This run uses the IHP SG13G2 PDK with a modified .lib file. The gates' delay, capacitance and power values were changed, so the results differ from those of the original IHP SG13G2. The other PDK files (.lef, .gds, wire RC) are unchanged.

===== src/rtl/axi_port_arbiter.sv =====
// rtl/axi_port_arbiter.sv - two-requester burst arbiter in front of a 32-bit RAM slave
//
// Purpose: grants one of two requesters (M0, M1) a single read or write burst
// to a shared downstream slave, round-robin on ties, then passes that burst's
// data beats straight through until the beat count is exhausted.
//
// Ports:
//   ARES_design_CLK, ARES_design_RESET_N   clock, synchronous active-low reset
//   M{0,1}_Req_*                           per-requester command (valid/ready/write/addr/size)
//   M{0,1}_W_*, M{0,1}_R_*                 per-requester write and read beat channels
//   S_WReq_*, S_RReq_*                     downstream write / read command
//   S_W_*, S_R_*                           downstream write / read beats
//   grant, busy                            one-hot owner and not-idle status
module axi_port_arbiter (
    input  logic        ARES_design_CLK,
    input  logic        ARES_design_RESET_N,

    input  logic        M0_Req_valid,
    output logic        M0_Req_ready,
    input  logic        M0_Req_write,
    input  logic [31:0] M0_Req_addr,
    input  logic [31:0] M0_Req_size,
    input  logic [31:0] M0_W_data,
    input  logic        M0_W_valid,
    output logic        M0_W_ready,
    output logic [31:0] M0_R_data,
    output logic        M0_R_valid,
    input  logic        M0_R_ready,

    input  logic        M1_Req_valid,
    output logic        M1_Req_ready,
    input  logic        M1_Req_write,
    input  logic [31:0] M1_Req_addr,
    input  logic [31:0] M1_Req_size,
    input  logic [31:0] M1_W_data,
    input  logic        M1_W_valid,
    output logic        M1_W_ready,
    output logic [31:0] M1_R_data,
    output logic        M1_R_valid,
    input  logic        M1_R_ready,

    output logic [31:0] S_WReq_addr,
    output logic [31:0] S_WReq_size,
    output logic        S_WReq_valid,
    input  logic        S_WReq_ready,
    output logic [31:0] S_W_data,
    output logic        S_W_valid,
    input  logic        S_W_ready,

    output logic [31:0] S_RReq_addr,
    output logic [31:0] S_RReq_size,
    output logic        S_RReq_valid,
    input  logic        S_RReq_ready,
    input  logic [31:0] S_R_data,
    input  logic        S_R_valid,
    output logic        S_R_ready,

    output logic [1:0]  grant,
    output logic        busy
);

    typedef enum logic [1:0] {ST_IDLE, ST_REQ, ST_DATA} state_t;

    state_t      state, state_next;
    logic [31:0] remaining;
    logic        owner;
    logic        last_grant;
    logic        cmd_write;
    logic [31:0] cmd_addr;
    logic [31:0] cmd_size;

    logic        winner;
    logic        accept;
    logic        req_done;
    logic        beat;
    logic        wr_phase;
    logic        rd_phase;

    // On a tie the requester that did not win last time goes next.
    assign winner = (M0_Req_valid & M1_Req_valid) ? ~last_grant : M1_Req_valid;
    assign accept = (state == ST_IDLE) & (M0_Req_valid | M1_Req_valid);

    assign M0_Req_ready = accept & ~winner;
    assign M1_Req_ready = accept & winner;

    assign req_done = (state == ST_REQ) & (cmd_write ? S_WReq_ready : S_RReq_ready);
    assign wr_phase = (state == ST_DATA) & cmd_write;
    assign rd_phase = (state == ST_DATA) & ~cmd_write;

    assign grant = (state == ST_IDLE) ? 2'b00 : {owner, ~owner};
    assign busy  = (state != ST_IDLE);

    // Command presentation: addr/size only shown alongside the matching valid.
    always_comb begin
        S_WReq_valid = 1'b0;
        S_WReq_addr  = '0;
        S_WReq_size  = '0;
        S_RReq_valid = 1'b0;
        S_RReq_addr  = '0;
        S_RReq_size  = '0;
        if (state == ST_REQ) begin
            if (cmd_write) begin
                S_WReq_valid = 1'b1;
                S_WReq_addr  = cmd_addr;
                S_WReq_size  = cmd_size;
            end else begin
                S_RReq_valid = 1'b1;
                S_RReq_addr  = cmd_addr;
                S_RReq_size  = cmd_size;
            end
        end
    end

    // Beat pass-through for the owner only; everyone else sees zeros.
    always_comb begin
        S_W_data   = '0;
        S_W_valid  = 1'b0;
        S_R_ready  = 1'b0;
        M0_W_ready = 1'b0;
        M1_W_ready = 1'b0;
        M0_R_data  = '0;
        M0_R_valid = 1'b0;
        M1_R_data  = '0;
        M1_R_valid = 1'b0;
        if (wr_phase) begin
            S_W_data  = owner ? M1_W_data  : M0_W_data;
            S_W_valid = owner ? M1_W_valid : M0_W_valid;
            if (owner) M1_W_ready = S_W_ready;
            else       M0_W_ready = S_W_ready;
        end
        if (rd_phase) begin
            S_R_ready = owner ? M1_R_ready : M0_R_ready;
            if (owner) begin
                M1_R_data  = S_R_data;
                M1_R_valid = S_R_valid;
            end else begin
                M0_R_data  = S_R_data;
                M0_R_valid = S_R_valid;
            end
        end
    end

    assign beat = wr_phase ? (S_W_valid & S_W_ready) : (rd_phase & S_R_valid & S_R_ready);

    always_comb begin
        state_next = state;
        case (state)
            ST_IDLE: if (accept) state_next = ST_REQ;
            ST_REQ:  if (req_done) state_next = (cmd_size == 32'd0) ? ST_IDLE : ST_DATA;
            ST_DATA: if (beat && remaining == 32'd1) state_next = ST_IDLE;
            default: state_next = ST_IDLE;
        endcase
    end

    always_ff @(posedge ARES_design_CLK) begin
        if (!ARES_design_RESET_N) begin
            state      <= ST_IDLE;
            remaining  <= '0;
            owner      <= 1'b0;
            last_grant <= 1'b1;
            cmd_write  <= 1'b0;
            cmd_addr   <= '0;
            cmd_size   <= '0;
        end else begin
            state <= state_next;
            if (accept) begin
                owner      <= winner;
                last_grant <= winner;
                cmd_write  <= winner ? M1_Req_write : M0_Req_write;
                cmd_addr   <= winner ? M1_Req_addr  : M0_Req_addr;
                cmd_size   <= winner ? M1_Req_size  : M0_Req_size;
            end
            if (req_done) remaining <= cmd_size;
            else if (beat) remaining <= remaining - 32'd1;
        end
    end

endmodule


===== config.mk =====
export PLATFORM = ihp-sg13g2
export DESIGN_NAME = axi_port_arbiter
export DESIGN_NICKNAME = d
export VERILOG_FILES = /design/src/rtl/axi_port_arbiter.sv
export SDC_FILE = /design/constraint.sdc
export NUM_CORES = 1
export LEC_CHECK = 0
export BUFFER_PORTS_ARGS = -buffer_cell sg13g2_buf_2
export CAP_MARGIN = 20
export CORE_ASPECT_RATIO = 1.25
export CORE_UTILIZATION = 50
export DETAILED_ROUTE_END_ITERATION = 16
export GPL_TIMING_DRIVEN = 1
export LIB_FILES = /design/modified/sg13g2_stdcell_typ_1p20V_25C.lib
export PLACE_DENSITY = 0.87
export REMOVE_ABC_BUFFERS = 1
export SLEW_MARGIN = 20
export SYNTH_ARGS = -nofsm -noshare
export SYNTH_HDL_FRONTEND = slang
export SYNTH_SLANG_ARGS = --single-unit
export TNS_END_PERCENT = 30

===== constraint.sdc =====
create_clock -name ARES_design_CLK -period 3 [get_ports ARES_design_CLK]
set_input_delay 0.3 -clock ARES_design_CLK [delete_from_list [all_inputs] [get_ports ARES_design_CLK]]
set_output_delay 0.3 -clock ARES_design_CLK [all_outputs]
set_load 0.05 [all_outputs]

===== ihp-sg13g2_excerpts/config.mk =====
# From ihp-sg13g2/config.mk (excerpt)
# The design's config.mk overrides what is set with ?=.
export DONT_USE_CELLS += \
sg13g2_lgcp_1 \
sg13g2_sighold \
sg13g2_slgcp_1 \
sg13g2_dfrbp_2
export IO_PLACER_V ?= Metal2
export IO_PLACER_H ?= Metal3
export MIN_ROUTING_LAYER    ?= Metal2
export MAX_ROUTING_LAYER    ?= Metal5

===== ihp-sg13g2_excerpts/tech.lef =====
# From ihp-sg13g2/lef/sg13g2_tech.lef (excerpt)
LAYER Metal1
  TYPE ROUTING ;
  DIRECTION HORIZONTAL ;
  PITCH 0.42 ;
  WIDTH 0.16 ;
END Metal1
LAYER Metal2
  TYPE ROUTING ;
  DIRECTION VERTICAL ;
  PITCH 0.48 ;
  WIDTH 0.20 ;
END Metal2
LAYER Metal3
  TYPE ROUTING ;
  DIRECTION HORIZONTAL ;
  PITCH 0.42 ;
  WIDTH 0.20 ;
END Metal3
LAYER Metal4
  TYPE ROUTING ;
  DIRECTION VERTICAL ;
  PITCH 0.48 ;
  WIDTH 0.20 ;
END Metal4
LAYER Metal5
  TYPE ROUTING ;
  DIRECTION HORIZONTAL ;
  PITCH 0.42 ;
  WIDTH 0.20 ;
END Metal5
# From ihp-sg13g2/lef/sg13g2_stdcell.lef (excerpt)
SITE CoreSite
  CLASS CORE ;
  SIZE 0.48 BY 3.78 ;
END CoreSite

===== ihp-sg13g2_excerpts/setRC.tcl =====
# From ihp-sg13g2/setRC.tcl (excerpt)
# kohm/um and pF/um, for estimates until the routed wires are extracted.
set_layer_rc -layer Metal2 -resistance 2.53519E-03 -capacitance 1.69121E-04
set_layer_rc -layer Metal3 -resistance 1.54329E-03 -capacitance 1.82832E-04
set_layer_rc -layer Metal4 -resistance 6.31424E-04 -capacitance 1.66454E-04
set_layer_rc -layer Metal5 -resistance 6.84051E-04 -capacitance 8.57431E-05
set_wire_rc -signal -resistance 2.07259E-03 -capacitance 1.73072E-04
set_wire_rc -clock -resistance 2.48603E-03 -capacitance 1.44812E-04

===== ihp-sg13g2_excerpts/modified/cells.lib =====
/* modified .lib (not the original values) */
/* An excerpt, not the whole library; the values are the modified ones that the flow read. Cells:
   for some kinds of gate, the type with the most instances after synthesis of run 1. Some cells of
   the worst setup path after layout of run 1 are included. Some of that path's arcs have their
   delay table, with only the index points near the path's slews and loads. Further tables are
   examples, with their first few index points only. Everything else is left out. */
/* /design/modified/sg13g2_stdcell_typ_1p20V_25C.lib (modified) */
library (sg13g2_stdcell_typ_1p20V_25C) {
  delay_model : table_lookup;
  capacitive_load_unit (1,pf);
  leakage_power_unit : "1pW";
  time_unit : "1ns";
  voltage_unit : "1V";
  input_threshold_pct_fall : 50;
  input_threshold_pct_rise : 50;
  nom_voltage : 1.2;
  output_threshold_pct_fall : 50;
  output_threshold_pct_rise : 50;
  slew_lower_threshold_pct_fall : 20;
  slew_lower_threshold_pct_rise : 20;
  slew_upper_threshold_pct_fall : 80;
  slew_upper_threshold_pct_rise : 80;
  power_lut_template (POWER_7x7ds1) {
    variable_1 : input_transition_time;
    variable_2 : total_output_net_capacitance;
  }
  lu_table_template (TIMING_DELAY_7x7ds1) {
    variable_1 : input_net_transition;
    variable_2 : total_output_net_capacitance;
  }
  power_lut_template (passive_POWER_7x1ds1) {
    variable_1 : input_transition_time;
  }
  cell (sg13g2_a21oi_1) {
    area : 9.072;
    cell_leakage_power : 133.938;
    pin (Y) {
      direction : "output";
      function : "!((A1*A2)+B1)";
      timing () {
        related_pin : "A1";
        timing_sense : negative_unate;
        timing_type : combinational;
        cell_rise (TIMING_DELAY_7x7ds1) {
          index_1 ("0.0186, 0.0966, 0.174");
          index_2 ("0.001, 0.0234");
          values ( \
            "0.0258006, 0.0982867", \
            "0.0399563, 0.116139", \
            "0.0477051, 0.131149" \
          );
        }
      }
      internal_power () {
        related_pin : "B1";
        rise_power (POWER_7x7ds1) {
          index_1 ("0.0186, 0.0966");
          index_2 ("0.001, 0.0234");
          values ( \
            "0.00293236, 0.00351742", \
            "0.00285463, 0.00319201" \
          );
        }
      }
    }
    pin (A1) {
      direction : "input";
      capacitance : 0.00301392;
    }
    pin (A2) {
      direction : "input";
      capacitance : 0.00304949;
    }
    pin (B1) {
      direction : "input";
      capacitance : 0.00287829;
    }
  }
  cell (sg13g2_and2_1) {
    area : 9.072;
    cell_leakage_power : 151.371;
    pin (X) {
      direction : "output";
      function : "(A*B)";
      timing () {
        related_pin : "B";
        timing_sense : positive_unate;
        timing_type : combinational;
        cell_rise (TIMING_DELAY_7x7ds1) {
          index_1 ("0.0966, 0.174");
          index_2 ("0.001, 0.0234");
          values ( \
            "0.0671761, 0.113133", \
            "0.0810876, 0.127835" \
          );
        }
      }
      internal_power () {
        related_pin : "B";
        rise_power (POWER_7x7ds1) {
          index_1 ("0.0186, 0.0966");
          index_2 ("0.001, 0.0234, 0.039");
          values ( \
            "0.0129524, 0.0136195, 0.0136234", \
            "0.0125438, 0.013141, 0.0133007" \
          );
        }
      }
    }
    pin (A) {
      direction : "input";
      capacitance : 0.00193235;
    }
    pin (B) {
      direction : "input";
      capacitance : 0.00192745;
    }
  }
  cell (sg13g2_buf_1) {
    area : 7.2576;
    cell_leakage_power : 73.9124;
    pin (X) {
      direction : "output";
      function : "A";
    }
    pin (A) {
      direction : "input";
      capacitance : 0.00199178;
    }
  }
  cell (sg13g2_buf_2) {
    area : 9.072;
    pin (X) {
      direction : "output";
      function : "A";
      timing () {
        related_pin : "A";
        timing_sense : positive_unate;
        timing_type : combinational;
        cell_rise (TIMING_DELAY_7x7ds1) {
          index_1 ("0.0186, 0.0966");
          index_2 ("0.001, 0.0468, 0.078");
          values ( \
            "0.0538256, 0.121154, 0.163168", \
            "0.0897681, 0.158134, 0.200102" \
          );
        }
      }
    }
    pin (A) {
      direction : "input";
      capacitance : 0.00230495;
    }
  }
  cell (sg13g2_dfrbpq_1) {
    area : 48.9888;
    cell_leakage_power : 587.093;
    pin (Q) {
      direction : "output";
      function : "IQ";
      timing () {
        related_pin : "CLK";
        timing_sense : non_unate;
        timing_type : rising_edge;
        cell_rise (TIMING_DELAY_7x7ds1) {
          index_1 ("0.0186, 0.0966");
          index_2 ("0.001, 0.0234");
          values ( \
            "0.154749, 0.21934", \
            "0.191944, 0.257105" \
          );
        }
      }
    }
    pin (CLK) {
      direction : "input";
      capacitance : 0.00288047;
      internal_power () {
        rise_power (passive_POWER_7x1ds1) {
          index_1 ("0.0186, 0.0966, 0.174");
          values ( \
            "0.0180063, 0.0173766, 0.0174196" \
          );
        }
      }
    }
    pin (D) {
      direction : "input";
      capacitance : 0.0014764;
    }
    pin (RESET_B) {
      direction : "input";
      capacitance : 0.00529013;
    }
    ff (IQ,IQN) {
      clear : "RESET_B'";
      clocked_on : "CLK";
      next_state : "D";
    }
  }
  cell (sg13g2_inv_1) {
    area : 5.4432;
    cell_leakage_power : 64.2633;
    pin (Y) {
      direction : "output";
      function : "!(A)";
      timing () {
        related_pin : "A";
        timing_sense : negative_unate;
        timing_type : combinational;
        cell_rise (TIMING_DELAY_7x7ds1) {
          index_1 ("0.0186, 0.0966");
          index_2 ("0.001, 0.0234");
          values ( \
            "0.0111049, 0.0458443", \
            "0.02151, 0.0687847" \
          );
        }
      }
    }
    pin (A) {
      direction : "input";
      capacitance : 0.00252336;
    }
  }
  cell (sg13g2_mux2_1) {
    area : 18.144;
    cell_leakage_power : 315.314;
    pin (X) {
      direction : "output";
      function : "(!S*A0)+(S*A1)";
      timing () {
        related_pin : "A0";
        timing_sense : positive_unate;
        timing_type : combinational;
        cell_rise (TIMING_DELAY_7x7ds1) {
          index_1 ("0.0186, 0.0966");
          index_2 ("0.001, 0.0234, 0.039");
          values ( \
            "0.0505456, 0.0957274, 0.124127", \
            "0.0732667, 0.118661, 0.147123" \
          );
        }
      }
    }
    pin (A0) {
      direction : "input";
      capacitance : 0.00272494;
    }
    pin (A1) {
      direction : "input";
      capacitance : 0.00282692;
    }
    pin (S) {
      direction : "input";
      capacitance : 0.0049493;
    }
  }
  cell (sg13g2_nand2_1) {
    area : 7.2576;
    cell_leakage_power : 47.1224;
    pin (Y) {
      direction : "output";
      function : "!(A*B)";
    }
    pin (A) {
      direction : "input";
      capacitance : 0.00239532;
    }
    pin (B) {
      direction : "input";
      capacitance : 0.00247184;
    }
  }
  cell (sg13g2_nand2b_1) {
    area : 9.072;
    pin (Y) {
      direction : "output";
      function : "!(!A_N*B)";
      timing () {
        related_pin : "B";
        timing_sense : negative_unate;
        timing_type : combinational;
        cell_fall (TIMING_DELAY_7x7ds1) {
          index_1 ("0.0186, 0.0966");
          index_2 ("0.001, 0.0234");
          values ( \
            "0.0374768, 0.131181", \
            "0.0605574, 0.166286" \
          );
        }
      }
    }
    pin (A_N) {
      direction : "input";
      capacitance : 0.00186101;
    }
    pin (B) {
      direction : "input";
      capacitance : 0.00251106;
    }
  }
  cell (sg13g2_nor2_1) {
    area : 7.2576;
    cell_leakage_power : 76.2896;
    pin (Y) {
      direction : "output";
      function : "!(A+B)";
    }
    pin (A) {
      direction : "input";
      capacitance : 0.00240214;
    }
    pin (B) {
      direction : "input";
      capacitance : 0.00230606;
    }
  }
  cell (sg13g2_nor3_1) {
    area : 9.072;
    pin (Y) {
      direction : "output";
      function : "!(A+B+C)";
      timing () {
        related_pin : "C";
        timing_sense : negative_unate;
        timing_type : combinational;
        cell_rise (TIMING_DELAY_7x7ds1) {
          index_1 ("0.0966, 0.174, 0.3294");
          index_2 ("0.001, 0.0234, 0.039");
          values ( \
            "0.0679388, 0.242522, 0.3591", \
            "0.081938, 0.2683, 0.384611", \
            "0.101515, 0.319142, 0.439203" \
          );
        }
      }
    }
    pin (A) {
      direction : "input";
      capacitance : 0.00237867;
    }
    pin (B) {
      direction : "input";
      capacitance : 0.00238759;
    }
    pin (C) {
      direction : "input";
      capacitance : 0.00229002;
    }
  }
  cell (sg13g2_o21ai_1) {
    area : 9.072;
    cell_leakage_power : 150.702;
    pin (Y) {
      direction : "output";
      function : "!((A1+A2)*B1)";
      timing () {
        related_pin : "A1";
        timing_sense : negative_unate;
        timing_type : combinational;
        cell_rise (TIMING_DELAY_7x7ds1) {
          index_1 ("0.0186, 0.0966");
          index_2 ("0.001, 0.0234");
          values ( \
            "0.0387681, 0.129704", \
            "0.055302, 0.148499" \
          );
        }
      }
    }
    pin (A1) {
      direction : "input";
      capacitance : 0.00313554;
    }
    pin (A2) {
      direction : "input";
      capacitance : 0.00310676;
    }
    pin (B1) {
      direction : "input";
      capacitance : 0.00298496;
    }
  }
  cell (sg13g2_or4_1) {
    area : 14.5152;
    cell_leakage_power : 100.528;
    pin (X) {
      direction : "output";
      function : "(A+B+C+D)";
      timing () {
        related_pin : "A";
        timing_sense : positive_unate;
        timing_type : combinational;
        cell_rise (TIMING_DELAY_7x7ds1) {
          index_1 ("0.0186, 0.0966, 0.174");
          index_2 ("0.001, 0.0234");
          values ( \
            "0.0466095, 0.0946618", \
            "0.0763347, 0.124281", \
            "0.0968753, 0.145674" \
          );
        }
      }
    }
    pin (A) {
      direction : "input";
      capacitance : 0.00214792;
    }
    pin (B) {
      direction : "input";
      capacitance : 0.00207263;
    }
    pin (C) {
      direction : "input";
      capacitance : 0.00204544;
    }
    pin (D) {
      direction : "input";
      capacitance : 0.0019773;
    }
  }
  cell (sg13g2_tiehi) {
    area : 7.2576;
    cell_leakage_power : 38.9043;
    pin (L_HI) {
      direction : "output";
      function : "1";
    }
  }
  cell (sg13g2_xor2_1) {
    area : 14.5152;
    cell_leakage_power : 236.566;
    pin (X) {
      direction : "output";
      function : "(A^B)";
      timing () {
        related_pin : "A";
        timing_sense : non_unate;
        timing_type : combinational;
        cell_rise (TIMING_DELAY_7x7ds1) {
          index_1 ("0.0186, 0.0966");
          index_2 ("0.001, 0.0234, 0.039");
          values ( \
            "0.0364102, 0.118214, 0.17424", \
            "0.0541506, 0.138736, 0.194945" \
          );
        }
      }
    }
    pin (A) {
      direction : "input";
      capacitance : 0.00505584;
    }
    pin (B) {
      direction : "input";
      capacitance : 0.00451934;
    }
  }
}

(results with the modified .lib)
Word-level counts from Yosys, hierarchy flattened
Cells that the tools add are included.
{"block": "totals", "ff_bits": 101, "in_bits": 238, "wordCells": 79}
{"block": "classes", "add_sub_neg": 1, "eq_ne": 6, "n_mux": 44, "n_bitwise": 15, "n_reduce_logical": 6}
{"op": "$mux 32", "n": 18}
{"op": "$eq 32x1->1 const B", "n": 1}
{"op": "$logic_not 32->1", "n": 1}
{"op": "$sub 32x1->32 const B", "n": 1}
{"op": "$mux 1", "n": 20}
{"op": "$and 1x1->1", "n": 10}
{"op": "$mux 2", "n": 5}
{"op": "$pmux 2 s3", "n": 1}
{"op": "$ne 2x2->1 const B", "n": 2}
{"op": "$not 1->1", "n": 4}
{"op": "$reduce_bool 2->1", "n": 2}
{"op": "$reduce_and 3->1", "n": 1}
{"op": "$eq 2x1->1 const B", "n": 1}
{"op": "$eq 2x2->1 const B", "n": 1}
{"op": "$logic_not 2->1", "n": 1}
{"op": "$ne 2x1->1 const B", "n": 1}
{"op": "$logic_and 1x1->1", "n": 1}
{"op": "$or 1x1->1", "n": 1}

Longest topological paths before layout
Gate-level depths: netlist of run 1.
{"block": "logic_depth", "ltp_word": 8, "depth_mapped": 9, "mapped_depth_nobuf": 5}

Worst setup path before layout of run 1
Ideal clock, no wire load.
{"block": "synth_timing", "kind": "reg-to-output", "start": "register owner", "end": "output M1_W_ready", "arrival_time_ns": 0.955, "required_ns": 2.700, "slack_ns": 1.745, "path_stages_with_launch": 6, "n_path_buf": 3, "path_cell_list": "dfrbpq_1 > buf_1 > buf_2 > inv_1 > buf_1 > nor3_1"}
{"block": "synth_between", "elab_chain_cells": 2}
{"item": "from (decl)", "line_no": "66", "source": "logic owner;"}
{"item": "from (signal assigned)", "line_no": "167", "source": "owner <= winner;"}
{"item": "$mux 1", "line_no": "128", "source": "if (owner) M1_W_ready = S_W_ready;"}
{"item": "$mux 1", "line_no": "125", "source": "if (wr_phase) begin"}
{"item": "to (decl)", "line_no": "37", "source": "output logic M1_W_ready,"}
Every way passes these cells.

Worst setup path after layout of run 1
{"block": "layout_timing", "start": "register state[1]", "end": "output M0_R_data[28]"}
{"block": "layout_between", "elab_chain_cells": 3}
{"item": "from (decl)", "line_no": "64", "source": "state_t state, state_next;"}
{"item": "from (signal assigned)", "line_no": "165", "source": "state <= state_next;"}
{"item": "$eq 2x2->1", "line_no": "88", "source": "assign rd_phase = (state == ST_DATA) & ~cmd_write;"}
{"item": "$and 1x1->1", "line_no": "88"}
{"item": "$mux 32", "line_no": "131", "source": "if (rd_phase) begin"}
{"item": "to (decl)", "line_no": "26", "source": "output logic [31:0] M0_R_data,"}
Every way passes these cells.

The excerpt's cells in the synthesized netlist of run 1
{"cell": "and2_1", "n": 238, "total_area_um2": 2159.1}
{"cell": "dfrbpq_1", "n": 101, "total_area_um2": 4947.9}
{"cell": "a21oi_1", "n": 96, "total_area_um2": 870.9}
{"cell": "nor2_1", "n": 90, "total_area_um2": 653.2}
{"cell": "buf_1", "n": 76, "total_area_um2": 551.6}
{"cell": "o21ai_1", "n": 68, "total_area_um2": 616.9}
{"cell": "nand2_1", "n": 46, "total_area_um2": 333.8}
{"cell": "mux2_1", "n": 42, "total_area_um2": 762.0}
{"cell": "nand2b_1", "n": 41, "total_area_um2": 372.0}
{"cell": "nor3_1", "n": 18, "total_area_um2": 163.3}
{"cell": "buf_2", "n": 17, "total_area_um2": 154.2}
{"cell": "inv_1", "n": 13, "total_area_um2": 70.8}
{"cell": "or4_1", "n": 5, "total_area_um2": 72.6}
{"cell": "xor2_1", "n": 1, "total_area_um2": 14.5}
{"cell": "tiehi", "n": 1, "total_area_um2": 7.3}
{"cell": "other types (18)", "n": 134, "total_area_um2": 1616.8}
{"cell": "all cells", "n": 987, "total_area_um2": 13366.9}

Slew, load and delay along the final worst setup path of run 1
With extracted wires. A load is pins plus wire; the timer also models wire resistance, so a delay can differ from the table's value at that load.
{"block": "layout_launch", "kind": "reg-to-output", "launch_clk_at_ns": 0.2654}
{"cell": "dfrbpq_1", "pins": "CLK->Q", "edges": "rise->rise", "wire_delay_in_ns": 0.0000, "input_slew_ns": 0.0268, "fanout": 7, "load_pF": 0.0211, "cell_delay_ns": 0.2166, "out_arrival_ns": 0.4820}
{"cell": "nand2b_1", "pins": "B->Y", "edges": "rise->fall", "wire_delay_in_ns": 0.0002, "input_slew_ns": 0.0919, "fanout": 5, "load_pF": 0.0214, "cell_delay_ns": 0.1545, "out_arrival_ns": 0.6367}
{"cell": "nor3_1", "pins": "C->Y", "edges": "fall->rise", "wire_delay_in_ns": 0.0003, "input_slew_ns": 0.1368, "fanout": 5, "load_pF": 0.0186, "cell_delay_ns": 0.2168, "out_arrival_ns": 0.8538}
{"cell": "buf_1", "pins": "A->X", "edges": "rise->rise", "wire_delay_in_ns": 0.0004, "input_slew_ns": 0.2274, "fanout": 8, "load_pF": 0.0306, "cell_delay_ns": 0.1936, "out_arrival_ns": 1.0478}
{"cell": "buf_1", "pins": "A->X", "edges": "rise->rise", "wire_delay_in_ns": 0.0004, "input_slew_ns": 0.1263, "fanout": 8, "load_pF": 0.0290, "cell_delay_ns": 0.1661, "out_arrival_ns": 1.2143}
{"cell": "buf_1", "pins": "A->X", "edges": "rise->rise", "wire_delay_in_ns": 0.0004, "input_slew_ns": 0.1196, "fanout": 8, "load_pF": 0.0266, "cell_delay_ns": 0.1577, "out_arrival_ns": 1.3725}
{"cell": "buf_1", "pins": "A->X", "edges": "rise->rise", "wire_delay_in_ns": 0.0007, "input_slew_ns": 0.1103, "fanout": 8, "load_pF": 0.0257, "cell_delay_ns": 0.1529, "out_arrival_ns": 1.5260}
{"cell": "and2_1", "pins": "B->X", "edges": "rise->rise", "wire_delay_in_ns": 0.0002, "input_slew_ns": 0.1066, "fanout": 1, "load_pF": 0.0029, "cell_delay_ns": 0.0729, "out_arrival_ns": 1.5992}
{"cell": "buf_2", "pins": "A->X", "edges": "rise->rise", "wire_delay_in_ns": 0.0000, "input_slew_ns": 0.0182, "fanout": 1, "load_pF": 0.0564, "cell_delay_ns": 0.1333, "out_arrival_ns": 1.7325}
{"block": "layout_capture", "arrival_time_ns": 1.7335, "required_ns": 2.7000, "slack_ns": 0.9665}

(results with the modified .lib)
==> impl_metrics.py, run 1 <==
metrics = {
    "power": {
        "clkPwrFrac_pct": 24.1,
        "p_int_mw": 4.87,
        "p_leak_nw": 433,
        "seq_power_share_pct": 56.5,
        "netSwitchingFraction_pct": 19.0,
        "p_comb_share_pct": 19.5,
        "power_density_nw_per_um2": 313,
        "ir_worst_vdd_mv": 8.77,
        "p_sw_mw": 1.14,
    },
    "die": {
        "initial_utilization_pct": 51.6,
        "io_pins": 475,
        "fp.dieH_um": 218,
        "die_w_um": 181,
        "rows": 47,
        "core_um2": 25900,
        "taps": 0,
        "die_area_um2": 39500,
    },
    "final_layout": {
        "regArea_um2": 4950,
        "finalInstanceArea_um2": 19200,
        "num-fill-cells": 1243,
        "nNetsFinal": 1824,
        "syn2layout_area_growth_pct": 43.7,
        "drive_gt1_share_pct": 31.9,
        "multi_input_area_um2": 7460,
        "fin_util_pct": 74.1,
        "finalNonFillerCells": 1595,
        "diodes": 0,
    },
    "synthesis": {
        "synth.area.top_cells": "dfrbpq_1 37%, and2_1 16%, a21oi_1 6.5%",
        "synth_cell_types": 33,
        "syn_area_per_cell_um2": 13.5,
        "yosysTopAreaCell": "dfrbpq_1",
        "synth_compound_area_share_pct": 16.3,
        "synth-simple-area-share_pct": 33.7,
        "synth_comb_area_leader": "simple AND/OR/NAND/NOR gates",
        "yosys.area_share.xor_xnor_pct": 0.109,
        "yosys_warnings": 1,
        "synth.top_cell.area_share_pct": 37.0,
        "syn-instance-count": 987,
        "ys.flop_type": "dfrbpq_1",
        "syn_area_um2": 13400,
        "synth_mux_area_share_pct": 5.70,
        "yosysSeqAreaShare_pct": 37.0,
        "synth_seq_cells": 101,
    },
    "critical_path": {
        "required_ns": 2.70,
        "cp_max_fo": 8,
        "cp_data_arrival_time_ns": 1.73,
        "crit_path_start_kind": "flip-flop",
        "path_class": "reg2out",
        "end_kind": "output port",
    },
    "route": {
        "drt_iter0_drc": 619,
        "metal3RoutedLength_mm": 20.8,
        "wl_metal2_mm": 20.3,
        "wl_metal4_mm": 2.23,
        "ant_nets": 0,
        "wl_per_cell_um": 27.2,
        "detail_route.first_pass.iterations": 5,
        "topRoutingLayerUsed": "Metal4",
        "wl_mm": 43.4,
        "drc": 0,
        "via_per_inst": 5.58,
        "vias": 8895,
    },
    "sta": {
        "max-slew-margin-rel_pct": 86.3,
        "finClkSkew_ns": 0.00670,
        "slew_viol_final": 0,
        "finalSetupViolCount": 0,
        "min_period_ns": 2.03,
        "grt_setup_unrepaired": "no",
        "timing.final.hold_violations": 0,
        "drv_fanout": 1,
        "whs_ns": 0.184,
        "min_period_over_period_pct": 67.8,
        "tns_ns": 0,
        "tightest_slew_ns": 0.344,
        "fmax_ghz": 0.492,
    },
    "run_status": {
        "outcome": "finished, violations left",
        "violations": "max-fanout violations",
    },
    "placed_design": {
        "dpl.hpwl_mm": 36.9,
        "placedCellCount": 1567,
        "finalWeightedCongestion": 0.694,
        "port_buffers": 474,
        "place_area_um2": 18300,
    },
    "cts": {
        "clkTransAtPathRegs_ns": 0.03,
        "cts_setup_buffers": 0,
        "cts.sinks": 101,
        "cts_buffers": 17,
        "cts.path.max_buffers": 2,
        "holdBufCountCts": 0,
        "insertion_delay_ns": 0.27,
        "post_cts_resized": 0,
        "ctsRootBufferMaster": "buf_8",
        "cts_tree": "done",
        "htree_levels": 4,
    },
    "grt": {
        "grt_overflow": 0,
        "grt_max_degree": 17,
        "grt_pass1_vias": 8749,
        "grt_pass1_wl_mm": 64.0,
        "grtUsageTotal_pct": 14.2,
        "antenna_found_initial": 0,
    },
    "run": {
        "drv_cap": 0,
    },
    "min_path": {
        "worst_hold_path_type": "in2reg",
    },
}
cell usage after synthesis (all sizes together), types with 17 or more instances:
| cell type | number |
|---|---|
| a21oi | 97 |
| nor4 | 17 |
| nor2 | 91 |
| a22oi | 43 |
| nor3 | 19 |
| mux2 | 42 |
| and2 | 238 |
| buf | 102 |
| o21ai | 68 |
| nand2 | 46 |
| dfrbpq | 101 |
| nand2b | 41 |
worst max-delay path, stage by stage (launching register included):
cell      delay (ns)
dfrbpq_1        0.22
nand2b_1        0.15
nor3_1          0.22
buf_1           0.19
buf_1           0.17
buf_1           0.16
buf_1           0.15
and2_1          0.07
buf_2           0.13
worst paths after layout:
check	startpoint	slack, ns	cells past startpoint	to
setup / recovery	state[1]	0.97	8	M0_R_data[28]
hold / removal	M1_Req_addr[29]	0.18	3	cmd_addr[29]
setup reg to reg	owner	1.34	9	remaining[14]
hold reg to reg	cmd_addr[14]	0.27	2	cmd_addr[14]
cells by family (layout without fill, tap and decap cells):
family                    count (synthesis)  count (layout)
and+or+nand+nor                         504             504
AOI/OAI and AO/OA                       223             223
buffers and inverters                   115             623
DFF                                     101             101
muxes                                    42              42
other                                     1             101
xor gates and xnor gates                  1               1
flip-flops by register name, indices dropped and copies added, names as in the netlist:
signal      cells
cmd_addr       32
cmd_size       32
remaining      32
state           2
cmd_write       1
last_grant      1
owner           1
through the flow:
stage          setup WS (ns)  power, mW
2_1_floorplan          0.300       4.13
3_3_place_gp            1.36       4.54
3_5_place_dp            1.29       4.57
4_1_cts                0.994       6.02
5_1_grt                0.790       6.19
6_report               0.967       6.01
final cells by class:
class                           count  share of cell area [%]
Clock buffer                       28                    4.73
Multi-Input combinational cell    770                    38.8
Sequential cell                   101                    25.8
Timing Repair Buffer              582                    26.5
Tie cell                          101                    3.82
Inverter                           13                   0.368
routing by layer:
metal / vias to the layer above / track usage, %
Metal5: - / 0
Metal4: 0 / 0.919
Metal3: 335 / 23.3
Metal2: 4038 / 34.0
Metal1: 4522 / -
power by group through the flow:
stage / sequential [mW] / combinational (mW) / clock [mW]
6_report: 3.39 / 1.17 / 1.45
3_5_place_dp: 3.42 / 1.15 / 0
3_3_place_gp: 3.41 / 1.13 / 0
4_1_cts: 3.39 / 1.16 / 1.46
5_1_grt: 3.41 / 1.27 / 1.51
2_1_floorplan: 3.37 / 0.762 / 0
cell usage in the layout (no fill, tap or decap), types with 9 or more instances in the layout:
cell type  netlist  routed
inv_1           13      13
nand2_1         46      46
nand2b_1        41      41
and2_1         238     238
tiehi            1     101
nand3_1         14      14
nor3_1          18      18
a221oi_1         9       9
nor2_1          90      90
o21ai_1         68      68
nor4_1          14      14
buf_4            4      11
nand4_1         10      10
dfrbpq_1       101     101
buf_16           0      16
a22oi_1         43      43
mux2_1          42      42
buf_1           76     108
a21oi_1         96      96
buf_2           17     474
Power figures use the tool's default switching activity.
==> run 2, diff against run 1 <==
--- a/config.mk
+++ b/config.mk
@@ -8,11 +8,11 @@
 export BUFFER_PORTS_ARGS = -buffer_cell sg13g2_buf_2
 export CAP_MARGIN = 20
 export CORE_ASPECT_RATIO = 1.25
-export CORE_UTILIZATION = 50
+export CORE_UTILIZATION = 47
 export DETAILED_ROUTE_END_ITERATION = 16
 export GPL_TIMING_DRIVEN = 1
 export LIB_FILES = /design/modified/sg13g2_stdcell_typ_1p20V_25C.lib
-export PLACE_DENSITY = 0.87
+export PLACE_DENSITY = 0.83
 export REMOVE_ABC_BUFFERS = 1
 export SLEW_MARGIN = 20
 export SYNTH_ARGS = -nofsm -noshare
==> constraint.sdc (replaced) <==
create_clock -name ARES_design_CLK -period 1.9 [get_ports ARES_design_CLK]
set_input_delay 0.19 -clock ARES_design_CLK [delete_from_list [all_inputs] [get_ports ARES_design_CLK]]
set_output_delay 0.19 -clock ARES_design_CLK [all_outputs]
set_load 0.05 [all_outputs]
(results with the modified .lib)
==> impl_metrics.py, run 2 (synthesis results as in run 1) <==
metrics = {
    "run_status": {
        "outcome": "finished, violations left",
        "violations": "max-fanout violations",
    },
    "grt": {
        "grt_pass1_vias": 8742,
        "grt_overflow": 0,
        "grt_pass1_wl_mm": 62.7,
        "antenna_found_initial": 0,
        "grt_max_degree": 17,
        "grtUsageTotal_pct": 13.1,
    },
    "critical_path": {
        "end_kind": "output port",
        "cp_max_fo": 8,
        "path_class": "reg2out",
        "required_ns": 1.71,
        "cp_data_arrival_time_ns": 1.49,
        "crit_path_start_kind": "flip-flop",
    },
    "sta": {
        "whs_ns": 0.0711,
        "timing.final.hold_violations": 0,
        "slew_viol_final": 0,
        "finalSetupViolCount": 0,
        "finClkSkew_ns": 0.00597,
        "max-slew-margin-rel_pct": 84.7,
        "grt_setup_unrepaired": "no",
        "tightest_slew_ns": 0.384,
        "drv_fanout": 1,
        "fmax_ghz": 0.596,
        "finalWorstSetupSlack_ns": 0.222,
        "min_period_ns": 1.68,
        "tns_ns": 0,
        "min_period_over_period_pct": 88.3,
    },
    "placed_design": {
        "port_buffers": 474,
        "placedCellCount": 1577,
        "finalWeightedCongestion": 0.621,
        "dp_slack_ns": 0.469,
        "dpl.hpwl_mm": 36.5,
        "place_area_um2": 18400,
    },
    "route": {
        "vias": 8807,
        "via_per_inst": 5.49,
        "detail_route.first_pass.iterations": 5,
        "wl_metal4_mm": 1.58,
        "wl_per_cell_um": 26.8,
        "metal3RoutedLength_mm": 20.8,
        "wl_metal2_mm": 20.6,
        "ant_nets": 0,
        "drt_iter0_drc": 553,
        "wl_mm": 43.0,
        "drc": 0,
    },
    "die": {
        "io_pins": 475,
        "fp.dieH_um": 224,
        "rows": 49,
        "die_area_um2": 41500,
        "taps": 0,
        "die_w_um": 186,
        "core_um2": 27800,
        "initial_utilization_pct": 48.0,
    },
    "final_layout": {
        "num-fill-cells": 1457,
        "syn2layout_area_growth_pct": 44.3,
        "fin_util_pct": 69.3,
        "final_common_cell": "buf_2",
        "finalInstanceArea_um2": 19300,
        "nNetsFinal": 1834,
        "drive_gt1_share_pct": 32.1,
        "mostFrequentLayoutCells": "481 x buf_2, 238 x and2_1, 111 x buf_1",
        "finalNonFillerCells": 1605,
        "diodes": 0,
        "reg_top3": "cmd_addr (32), cmd_size (32), remaining (32)",
    },
    "run": {
        "drv_cap": 0,
    },
    "power": {
        "p_leak_nw": 501,
        "ir_worst_vdd_mv": 31.1,
        "power_density_nw_per_um2": 493,
        "p_total_mw": 9.52,
    },
    "cts": {
        "insertion_delay_ns": 0.27,
        "cts_tree": "done",
        "cts_setup_buffers": 0,
        "holdBufCountCts": 0,
        "post_cts_resized": 0,
        "ctsRootBufferMaster": "buf_8",
        "cts.path.max_buffers": 2,
        "clkTransAtPathRegs_ns": 0.03,
        "cts_buffers": 17,
        "cts.sinks": 101,
        "htree_levels": 4,
    },
    "min_path": {
        "worst_hold_path_type": "in2reg",
    },
}
==> run 2: cell types whose count changed in the layout (fill, tap and decap cells not counted) <==
cell,before,now
buf_2,474,481
buf_1,108,111
==> run 2: worst paths after layout <==
kind	cells past startpoint	slack (ns)	start	endpoint
min reg2reg	2	0.27	cmd_addr[30]	cmd_addr[30]
max reg2reg	6	0.48	state[1]	cmd_addr[14]
min	3	0.07	M1_Req_addr[18]	cmd_addr[18]
max	6	0.22	state[0]	S_RReq_addr[25]
==> run 2: layout make-up <==
| type | count | area (um^2) | area share, % |
|---|---|---|---|
| multi-input cells | 770 | 7460 | 38.7 |
| repair buffers | 592 | 5170 | 26.8 |
| flip-flops and latches | 101 | 4950 | 25.6 |
| clock buffers | 28 | 909 | 4.71 |
| tie cells | 101 | 733 | 3.80 |
| inverters | 13 | 70.8 | 0.367 |
==> run 2: metal layers <==
| metal | GRT usage, % | vias up | part of all wire, % |
|---|---|---|---|
| Metal5 | 0 | - | 0.15 |
| Metal3 | 21.5 | 278 | 48 |
| Metal4 | 0.635 | 8 | 3.7 |
| Metal2 | 30.9 | 3982 | 48 |
| Metal1 | - | 4539 | - |
==> run 2: report_power, final <==
part / total [mW] / internal, mW / switching (mW)
sequential: 5.36 / 5.20 / 0.156
clock: 2.30 / 1.67 / 0.633
combinational: 1.86 / 0.826 / 1.03
total: 9.52 / 7.70 / 1.82
==> run 2: critical path: stages, from the launching register on <==
cell and delay [ns]:
dfrbpq_1 0.20, nor2b_1 0.10, nor2b_1 0.29, buf_1 0.24
buf_1 0.17, and2_1 0.08, buf_2 0.13
